### src/rtl/vga_pkg.sv
// Shared VGA timing defaults, period/width helpers, colour-bar masks and the pipeline record.
package vga_pkg;

   localparam int unsigned DEF_H_ACTIVE = 640;
   localparam int unsigned DEF_H_FP     = 16;
   localparam int unsigned DEF_H_SYNC   = 96;
   localparam int unsigned DEF_H_BP     = 48;
   localparam int unsigned DEF_V_ACTIVE = 480;
   localparam int unsigned DEF_V_FP     = 10;
   localparam int unsigned DEF_V_SYNC   = 2;
   localparam int unsigned DEF_V_BP     = 33;

   // Per-pixel flags carried from the request stage to the output register.
   typedef struct packed {
      logic       vis;
      logic       hs;
      logic       vs;
      logic       tp;
      logic [2:0] bar;
   } pipe_t;

   function automatic int unsigned period(input int unsigned active, input int unsigned fp,
                                          input int unsigned sync, input int unsigned bp);
      return active + fp + sync + bp;
   endfunction

   function automatic int unsigned coord_w(input int unsigned total);
      return $clog2(total);
   endfunction

   // {R,G,B} on/off per bar, left to right.
   function automatic logic [2:0] bar_mask(input logic [2:0] idx);
      logic [2:0] mask;
      unique case (idx)
         3'd0:    mask = 3'b111;
         3'd1:    mask = 3'b110;
         3'd2:    mask = 3'b011;
         3'd3:    mask = 3'b010;
         3'd4:    mask = 3'b101;
         3'd5:    mask = 3'b100;
         3'd6:    mask = 3'b001;
         default: mask = 3'b000;
      endcase
      return mask;
   endfunction

endpackage

### src/rtl/vga_sync_gen.sv
// h/v raster counters with registered request-stage coordinates, raw syncs and frame start.
module vga_sync_gen
   import vga_pkg::*;
#(
   parameter int unsigned H_ACTIVE = DEF_H_ACTIVE,
   parameter int unsigned H_FP     = DEF_H_FP,
   parameter int unsigned H_SYNC   = DEF_H_SYNC,
   parameter int unsigned H_BP     = DEF_H_BP,
   parameter int unsigned V_ACTIVE = DEF_V_ACTIVE,
   parameter int unsigned V_FP     = DEF_V_FP,
   parameter int unsigned V_SYNC   = DEF_V_SYNC,
   parameter int unsigned V_BP     = DEF_V_BP,
   parameter int unsigned XW       = coord_w(period(H_ACTIVE, H_FP, H_SYNC, H_BP)),
   parameter int unsigned YW       = coord_w(period(V_ACTIVE, V_FP, V_SYNC, V_BP))
) (
   input  logic          iVGA_CLK,
   input  logic          iRST_n,
   output logic [XW-1:0] x,
   output logic [YW-1:0] y,
   output logic          req,
   output logic          hs,
   output logic          vs,
   output logic          frame_start
);

   localparam int unsigned H_TOTAL  = period(H_ACTIVE, H_FP, H_SYNC, H_BP);
   localparam int unsigned V_TOTAL  = period(V_ACTIVE, V_FP, V_SYNC, V_BP);
   localparam int unsigned HS_START = H_ACTIVE + H_FP;
   localparam int unsigned VS_START = V_ACTIVE + V_FP;

   logic [XW-1:0] h_q;
   logic [YW-1:0] v_q;

   always_ff @(posedge iVGA_CLK or negedge iRST_n) begin
      if (!iRST_n) begin
         h_q         <= '0;
         v_q         <= '0;
         x           <= '0;
         y           <= '0;
         req         <= 1'b0;
         hs          <= 1'b0;
         vs          <= 1'b0;
         frame_start <= 1'b0;
      end else begin
         x           <= h_q;
         y           <= v_q;
         req         <= (32'(h_q) < H_ACTIVE) && (32'(v_q) < V_ACTIVE);
         hs          <= (32'(h_q) >= HS_START) && (32'(h_q) < HS_START + H_SYNC);
         vs          <= (32'(v_q) >= VS_START) && (32'(v_q) < VS_START + V_SYNC);
         frame_start <= (h_q == '0) && (v_q == '0);
         if (32'(h_q) == H_TOTAL - 1) begin
            h_q <= '0;
            v_q <= (32'(v_q) == V_TOTAL - 1) ? '0 : v_q + YW'(1);
         end else begin
            h_q <= h_q + XW'(1);
         end
      end
   end

endmodule

### src/rtl/vga_stream_controller.sv
// VGA controller: (x,y) requests, SRC_LAT-aligned colour return, HS/VS/BLANK aligned to colour.
// Define VGA_TEST_PATTERN_EN to add iTP_SEL and internal 8-bar colour pattern.
module vga_stream_controller
   import vga_pkg::*;
#(
   parameter int unsigned H_ACTIVE = DEF_H_ACTIVE,
   parameter int unsigned H_FP     = DEF_H_FP,
   parameter int unsigned H_SYNC   = DEF_H_SYNC,
   parameter int unsigned H_BP     = DEF_H_BP,
   parameter int unsigned V_ACTIVE = DEF_V_ACTIVE,
   parameter int unsigned V_FP     = DEF_V_FP,
   parameter int unsigned V_SYNC   = DEF_V_SYNC,
   parameter int unsigned V_BP     = DEF_V_BP,
   parameter bit          HS_POL   = 1'b0,
   parameter bit          VS_POL   = 1'b0,
   parameter int unsigned COLOR_W  = 4,
   parameter int unsigned SRC_LAT  = 2,
   localparam int unsigned XW      = coord_w(period(H_ACTIVE, H_FP, H_SYNC, H_BP)),
   localparam int unsigned YW      = coord_w(period(V_ACTIVE, V_FP, V_SYNC, V_BP))
) (
   input  logic                 iVGA_CLK,
   input  logic                 iRST_n,
   output logic [XW-1:0]        oX,
   output logic [YW-1:0]        oY,
   output logic                 oPIX_REQ,
`ifdef VGA_TEST_PATTERN_EN
   input  logic                 iTP_SEL,
`endif
   input  logic [3*COLOR_W-1:0] iPIX_RGB,
   output logic [COLOR_W-1:0]   oVGA_R,
   output logic [COLOR_W-1:0]   oVGA_G,
   output logic [COLOR_W-1:0]   oVGA_B,
   output logic                 oHS,
   output logic                 oVS,
   output logic                 oBLANK_n,
   output logic                 oFRAME_START
);

   logic  hs_raw, vs_raw;
   pipe_t req_stage, out_stage;

   vga_sync_gen #(
      .H_ACTIVE (H_ACTIVE),
      .H_FP     (H_FP),
      .H_SYNC   (H_SYNC),
      .H_BP     (H_BP),
      .V_ACTIVE (V_ACTIVE),
      .V_FP     (V_FP),
      .V_SYNC   (V_SYNC),
      .V_BP     (V_BP),
      .XW       (XW),
      .YW       (YW)
   ) u_sync_gen (
      .iVGA_CLK    (iVGA_CLK),
      .iRST_n      (iRST_n),
      .x           (oX),
      .y           (oY),
      .req         (oPIX_REQ),
      .hs          (hs_raw),
      .vs          (vs_raw),
      .frame_start (oFRAME_START)
   );

`ifdef VGA_TEST_PATTERN_EN
   localparam int unsigned BAR_W = H_ACTIVE / 8;
`endif

   always_comb begin
      req_stage     = '0;
      req_stage.vis = oPIX_REQ;
      req_stage.hs  = hs_raw;
      req_stage.vs  = vs_raw;
`ifdef VGA_TEST_PATTERN_EN
      req_stage.tp  = iTP_SEL;
      // Bar 7 has no upper bound, so it absorbs the H_ACTIVE % 8 remainder.
      for (int i = 1; i < 8; i++) begin
         if (32'(oX) >= 32'(i) * BAR_W) req_stage.bar = 3'(i);
      end
`endif
   end

   if (SRC_LAT == 0) begin : g_no_delay
      assign out_stage = req_stage;
   end else begin : g_delay
      pipe_t dly_q [SRC_LAT];

      always_ff @(posedge iVGA_CLK or negedge iRST_n) begin
         if (!iRST_n) begin
            for (int i = 0; i < int'(SRC_LAT); i++) dly_q[i] <= '0;
         end else begin
            dly_q[0] <= req_stage;
            for (int i = 1; i < int'(SRC_LAT); i++) dly_q[i] <= dly_q[i-1];
         end
      end

      assign out_stage = dly_q[SRC_LAT-1];
   end

   logic [2:0]           mask;
   logic [3*COLOR_W-1:0] rgb_d;

   always_comb begin
      mask  = bar_mask(out_stage.bar);
      rgb_d = '0;
      if (out_stage.vis) begin
         if (out_stage.tp) begin
            rgb_d = {{COLOR_W{mask[2]}}, {COLOR_W{mask[1]}}, {COLOR_W{mask[0]}}};
         end else begin
            rgb_d = iPIX_RGB;
         end
      end
   end

   always_ff @(posedge iVGA_CLK or negedge iRST_n) begin
      if (!iRST_n) begin
         oVGA_R   <= '0;
         oVGA_G   <= '0;
         oVGA_B   <= '0;
         oHS      <= ~HS_POL;
         oVS      <= ~VS_POL;
         oBLANK_n <= 1'b0;
      end else begin
         {oVGA_R, oVGA_G, oVGA_B} <= rgb_d;
         oHS      <= out_stage.hs ? HS_POL : ~HS_POL;
         oVS      <= out_stage.vs ? VS_POL : ~VS_POL;
         oBLANK_n <= out_stage.vis;
      end
   end

endmodule

### config.mk
export PLATFORM = asap7
export DESIGN_NAME = vga_stream_controller
export DESIGN_NICKNAME = d
export VERILOG_FILES = /design/src/rtl/vga_pkg.sv /design/src/rtl/vga_sync_gen.sv /design/src/rtl/vga_stream_controller.sv
export SDC_FILE = /design/constraint.sdc
export NUM_CORES = 1
export LEC_CHECK = 0
export ABC_CLOCK_PERIOD_IN_PS = 420
export BUFFER_PORTS_ARGS = -buffer_cell BUFx2_ASAP7_75t_R
export CAP_MARGIN = 20
export CORE_ASPECT_RATIO = 1.2
export CORE_MARGIN = 1
export CORE_UTILIZATION = 55
export CORNER = BC
export DETAILED_ROUTE_END_ITERATION = 10
export PLACE_DENSITY = 0.89
export SLEW_MARGIN = 0
export SYNTH_ARGS = -nofsm -noshare
export SYNTH_HDL_FRONTEND = slang
export SYNTH_SLANG_ARGS = --single-unit
### constraint.sdc
# times in ps, capacitances in fF
create_clock -name iVGA_CLK -period 420 [get_ports iVGA_CLK]
set_input_delay 84 -clock iVGA_CLK [delete_from_list [all_inputs] [get_ports iVGA_CLK]]
set_output_delay 84 -clock iVGA_CLK [all_outputs]
set_load 10 [all_outputs]
==> results.tsv, run 1 <==
stage	metric	value	unit
outcome	status	finished clean	
timing	Final Cycle Share	53.0	%
setup_path	element type at the critical path end	flip-flop	
timing	worst hold slack	24.8	ps
synthesis	fraction of registers with async set/reset	100	%
layout	diode count	0	
floorplan	Die Height	11.0	um
hold_path	min-delay src	g_delay.dly_q[5]	
setup_path	Crit. Startpoint	u_sync_gen.h_q[0]	
clock_network	CTS tree	built	
timing	clock skew	3.57	ps
timing	minimum clock period	222	ps
route	vias per inst	5.32	
timing	endpoints failing setup	0	
layout	layout cell share with drive strength beyond 1	29.4	%
global_routing	first-pass GRT wire length	964	um
synthesis	ys flop type	DFFASRHQNx1	
job	Max Cap Viol	0	
power_and_ir_drop	pwr/cell area	7090	nW/um^2
route	wire per inst	1.39	um
timing	setup TNS	0	ps
synthesis	Synth Cell Area	37.3	sq um
route	total number of vias	2197	
placed_design	DP HPWL	429	um
power_and_ir_drop	VDD IR max	0.00192	V
clock_network	post-CTS sizing	0	
route	antenna-violating nets left	0	
setup_path	crit path DAT	252	ps
global_routing	grt ovf	0	
power_and_ir_drop	static power due to leakage	0.0205	uW
global_routing	largest net degree at the start of global routing	66	
floorplan	Die X	9.51	um
setup_path	CP delay by family, top	simple AND/OR/NAND/NOR gates	
setup_path	Reg2Reg Launch Point	u_sync_gen.h_q[0]	
hold_path	Hold Path Stages	0	
setup_path	Crit Path Category	reg2reg	
route	DRT Pass-1 Iters	2	
setup_path	startpoint types	flip-flop	
synthesis	Yosys cell types	27	
timing	final hold viol count	0	
route	1st-iter DRT viols	46	
setup_path	Crit path top cell by count	OR5x1	
setup_path	crit path max fanout	8	
route	Post-route DRC	0	
synthesis	register area share after synthesis	66.1	%
clock_network	CTS root buffer	BUFx2	
setup_path	Worst Reg2Reg Path Length in Cells	4	
setup_path	R2R setup slack	198	ps
clock_network	CTS H-tree lvls	3	
placed_design	RePlAce Congestion	0.533	
timing	RSZ-0062 raised after global routing	no	
floorplan	Initial Utilization	56.1	%
hold_path	Worst Hold Path EP	oHS	
clock_network	total CTS buffers	9	
floorplan	Die Area	105	sq um
clock_network	clock sinks	65	
clock_network	Post-CTS Setup Repair Bufs	0	
layout	Syn-to-layout area delta	25.2	%
hold_path	worst hold path class	reg2reg	
synthesis	synthesized area per cell	0.167	sq um
timing	Worst Max-Slew Pin Slew	207	ps
clock_network	hold_buf cts	0	
floorplan	Boundary Pins	51	
floorplan	Core ar.	66.4	sq um
global_routing	vias in the first global route	2153	
setup_path	CP required	450	ps
synthesis	Syn Inst Count	223	
placed_design	Inst Count DP	397	
global_routing	Tot GR Track Use	7.31	%
layout	fin nets	356	
floorplan	num rows	33	
setup_path	CP Buf/Inv Count	0	
setup_path	critical path cell sequence	OR5x1 -> OR3x2 -> OR5x1 -> AOI22x1	
setup_path	Worst path max stage delay	58	ps
setup_path	FF-to-FF End	u_sync_gen.v_q[8]	
clock_network	clock buffer depth	2	
timing	fmax	4490	MHz
layout	fin cells	413	
route	routed wire length	575	um
timing	max_slew headroom	35.3	%
synthesis	Yosys reg bits	65	
clock_network	Clk pin slew, worst setup/hold paths	23	ps
synthesis	synth warn	1	
timing	fin. max-slew vios	0	
clock_network	later-pin clock latency in the skew report	44	ps
setup_path	slowest CP cell	DFFASRHQNx1	
placed_design	PortBufs	50	
## per-stage QoR
step,worst slack (ps),util [%],power (uW),instance area [sq um]
floorplan,224,-,173,40.1
global placement,208,68.0,182,45.1
detailed placement,205,68.0,183,45.1
CTS,199,70.3,332,46.7
global route,190,70.3,341,46.7
finish,198,70.3,331,46.7
## layout make-up
cell class / count / area, sq um
tap: 66 / 1.92
multi-input combinational: 85 / 9.19
tie: 65 / 2.84
clock buffer: 15 / 1.46
fill: 296 / 19.7
clock inverter: 1 / 0.0875
sequential: 65 / 24.6
timing repair buffer: 50 / 3.65
inverter: 66 / 2.89
## cells in the mapped netlist, types with 2 or more instances
cell         number  area, sq um
INVx1            66         2.89
DFFASRHQNx1      65         24.6
AND2x2           16         1.40
AND3x1            7        0.612
AO21x1            7        0.612
AND4x1            6        0.612
OAI21x1           6        0.700
BUFx2             5        0.365
NOR2x1            5        0.437
OR3x4             4        0.525
XNOR2x2           4        0.642
NAND2x1           3        0.262
OR3x1             3        0.262
OR3x2             3        0.306
OR4x1             3        0.306
OR5x1             3        0.350
XNOR2x1           3        0.525
AOI22x1           2        0.292
OA211x2           2        0.233
OA21x2            2        0.204
OR2x2             2        0.175
## placed cells by master, fill, tap and decap left out, types with 4 or more instances in the layout
cell type    count
INVx1           66
DFFASRHQNx1     65
TIEHIx1         65
BUFx2           62
AND2x2          16
AO21x1           7
AND3x1           7
OAI21x1          6
AND4x1           6
NOR2x1           5
OR3x4            4
XNOR2x2          4
## sequential cells by signal, indices dropped and copies added, names as in the netlist
register and cells:
u_sync_gen.v_q 10, u_sync_gen.h_q 10, oVGA_B 4, u_sync_gen.vs 1, oVGA_R 4, u_sync_gen.req 1, u_sync_gen.x 10, g_delay.dly_q 6
oHS 1, u_sync_gen.hs 1, u_sync_gen.y 10, oBLANK_n 1, oVGA_G 4, oVS 1, u_sync_gen.frame_start 1
## worst max path at each step
| stage | endpoint | slack (ps) | depth (start not counted) |
|---|---|---|---|
| after floorplan | u_sync_gen.v_q[8] | 224 | 5 |
| after global placement | u_sync_gen.v_q[8] | 208 | 4 |
| after detailed placement | u_sync_gen.v_q[8] | 205 | 4 |
| after CTS | u_sync_gen.v_q[8] | 199 | 4 |
| after global routing | u_sync_gen.v_q[8] | 190 | 4 |
| final | u_sync_gen.v_q[8] | 198 | 4 |
## routing by layer
metal	global-route usage (%)	up-vias	routed length, um
M3	15.2	131	305
M2	14.5	1200	180
M4	3.13	29	66
M7	0	-	0
M6	0	0	0
M5	3.16	0	23
M1	-	837	-
## report_power, final
part	switching [uW]	leakage (uW)	total (uW)	internal [uW]
registers	0.672	0.00705	151	151
logic	20.4	0.0123	26.8	6.41
clock network	76.7	0.00112	153	76.0
total	97.7	0.0205	331	233
## logic make-up (layout without fill, tap and decap cells)
| family | count (synthesis) | in the layout | synth area share (%) |
|---|---|---|---|
| AND/OR/NAND/NOR | 58 | 58 | 15.6 |
| other | 1 | 65 | 0.117 |
| AO/OA/AOI/OAI | 19 | 19 | 5.48 |
| XOR/XNOR | 8 | 8 | 3.56 |
| buffers and inverters | 72 | 132 | 9.12 |
| flip-flops | 65 | 65 | 66.1 |
(Power assumes the default switching activity.)
==> inputs of run 2 (changes only) <==
--- a/config.mk
+++ b/config.mk
@@ -5,7 +5,7 @@
 export SDC_FILE = /design/constraint.sdc
 export NUM_CORES = 1
 export LEC_CHECK = 0
-export ABC_CLOCK_PERIOD_IN_PS = 420
+export ABC_CLOCK_PERIOD_IN_PS = 210
 export BUFFER_PORTS_ARGS = -buffer_cell BUFx2_ASAP7_75t_R
 export CAP_MARGIN = 20
 export CORE_ASPECT_RATIO = 1.2
==> constraint.sdc (replaced) <==
# times in ps, capacitances in fF
create_clock -name iVGA_CLK -period 210 [get_ports iVGA_CLK]
set_input_delay 42 -clock iVGA_CLK [delete_from_list [all_inputs] [get_ports iVGA_CLK]]
set_output_delay 42 -clock iVGA_CLK [all_outputs]
set_load 10 [all_outputs]
==> results.tsv, run 2 (synthesis results as in run 1) <==
stage	metric	value	unit	change
outcome	status	finished clean		unchanged
placed_design	Place WS	28.5	ps	was 205 ps
setup_path	CP required	241	ps	was 450 ps
floorplan	Die X	9.51	um	unchanged
timing	setup TNS	0	ps	unchanged
layout	most frequent cells in the layout	INVx1, DFFASRHQNx1, TIEHIx1		unchanged
clock_network	Clk pin slew, worst setup/hold paths	25	ps	was 23 ps
power_and_ir_drop	VDD IR max	0.00314	V	was 0.00192 V
floorplan	Boundary Pins	51		unchanged
setup_path	crit path max fanout	7		was 8
timing	RSZ-0062 raised after global routing	no		unchanged
setup_path	crit path DAT	218	ps	was 252 ps
setup_path	Crit path top cell by count	OR5x1		unchanged
timing	minimum clock period	187	ps	was 222 ps
power_and_ir_drop	static power due to leakage	0.0222	uW	was 0.0205 uW
clock_network	total CTS buffers	9		unchanged
clock_network	Post-CTS Setup Repair Bufs	0		unchanged
setup_path	Crit Path Category	reg2reg		unchanged
global_routing	vias in the first global route	2221		was 2153
timing	fmax	5340	MHz	was 4490 MHz
placed_design	RePlAce Congestion	0.531		was 0.533
clock_network	CTS H-tree lvls	3		unchanged
route	vias per inst	5.25		was 5.32
setup_path	element type at the critical path end	flip-flop		unchanged
global_routing	grt ovf	0		unchanged
route	1st-iter DRT viols	28		was 46
global_routing	first-pass GRT wire length	980	um	was 964 um
layout	diode count	0		unchanged
placed_design	Inst Count DP	409		was 397
clock_network	CTS root buffer	BUFx2		unchanged
setup_path	startpoint types	flip-flop		unchanged
floorplan	Die Area	105	sq um	unchanged
floorplan	num rows	33		unchanged
timing	endpoints failing setup	0		unchanged
setup_path	slowest CP cell	DFFASRHQNx1		unchanged
timing	Worst Max-Slew Pin Slew	65.9	ps	was 207 ps
clock_network	post-CTS sizing	0		unchanged
power_and_ir_drop	pwr/cell area	14200	nW/um^2	was 7090 nW/um^2
layout	fin nets	369		was 356
placed_design	DP HPWL	446	um	was 429 um
global_routing	Tot GR Track Use	7.36	%	was 7.31%
clock_network	later-pin clock latency in the skew report	45	ps	was 44 ps
layout	commonest non-fill, non-tap cell in the layout	INVx1		unchanged
setup_path	Worst path max stage delay	52	ps	was 58 ps
timing	fin. max-slew vios	0		unchanged
job	Max Cap Viol	0		unchanged
clock_network	clock buffer depth	2		unchanged
layout	area occupied by multi-input gates	9.19	sq um	unchanged
floorplan	Core ar.	66.4	sq um	unchanged
timing	final worst slack	22.8	ps	was 198 ps
route	wire per inst	1.32	um	was 1.39 um
layout	Layout fillers	305		was 296
route	Post-route DRC	0		unchanged
hold_path	worst hold path class	in2reg		was reg2reg
timing	Final Cycle Share	89.2	%	was 53.0%
layout	layout cell share with drive strength beyond 1	31.9	%	was 29.4%
timing	final hold viol count	0		unchanged
floorplan	Die Height	11.0	um	unchanged
layout	register area	24.6	sq um	unchanged
power_and_ir_drop	Power, Total	679	uW	was 331 uW
floorplan	Initial Utilization	56.1	%	unchanged
layout	Syn-to-layout area delta	28.4	%	was 25.2%
setup_path	critical path cell sequence	OR5x1 -> OR3x2 -> OR5x1 -> AOI22x1		unchanged
route	total number of vias	2238		was 2197
clock_network	hold_buf cts	0		unchanged
route	DRT Pass-1 Iters	2		unchanged
route	routed wire length	564	um	was 575 um
timing	max_slew headroom	79.4	%	was 35.3%
timing	clock skew	3.34	ps	was 3.57 ps
clock_network	CTS tree	built		unchanged
layout	fin cells	426		was 413
global_routing	largest net degree at the start of global routing	28		was 66
placed_design	PortBufs	50		unchanged
route	antenna-violating nets left	0		unchanged
clock_network	clock sinks	65		unchanged
[run 2: per-stage QoR]
stage | instance area, sq um | hold slack [ps] | utilization [%]
after floorplan | 40.1 | 16.2 | -
after global placement | 46.2 | 25.7 | 69.5
after detailed placement | 46.2 | 26.8 | 69.5
after CTS | 47.8 | 1.15 | 72.0
after global routing | 47.9 | 2.87 | 72.1
final | 47.9 | 6.20 | 72.1
[run 2: final cells by class]
cell class / instances / share of cell area, %
sequential: 65 / 51.5
multi-input combinational: 85 / 19.2
timing repair buffer: 63 / 9.96
inverter: 66 / 6.03
tie: 65 / 5.94
tap: 66 / 4.02
clock buffer: 13 / 2.86
clock inverter: 3 / 0.518
[run 2: worst max-delay path, delay by kind of cell, from the launching register on]
family | cells | cell delay, ps
compound gates | 1 | 11
flops | 1 | 52
simple gates | 3 | 109
[run 2: routing by layer]
| metal | wire length (um) | global-route usage [%] | part of all wire, % |
|---|---|---|---|
| M2 | 181 | 15.2 | 32 |
| M6 | 0 | 0 | 0 |
| M3 | 297 | 15.2 | 53 |
| M5 | 24 | 3.84 | 4.3 |
| M7 | 0 | 0 | 0 |
| M4 | 60 | 2.06 | 11 |
[run 2: final timing paths]
kind | startpoint | end | slack (ps) | depth (start not counted)
max reg2reg | u_sync_gen.h_q[4] | u_sync_gen.v_q[8] | 23 | 4
min | iPIX_RGB[4] | oVGA_G[0] | 6 | 2
max | u_sync_gen.h_q[4] | u_sync_gen.v_q[8] | 23 | 4
min in group asynchronous | iRST_n | oVGA_B[0] | 12 | 2
min reg2reg | g_delay.dly_q[5] | oHS | 25 | 0
max in group asynchronous | iRST_n | u_sync_gen.h_q[8] | 133 | 3
[run 2: power by group]
part	switching (uW)	total [uW]	internal, uW
clock	166	322	156
combinational	40.8	55.0	14.1
sequential	1.31	302	301
total	208	679	471
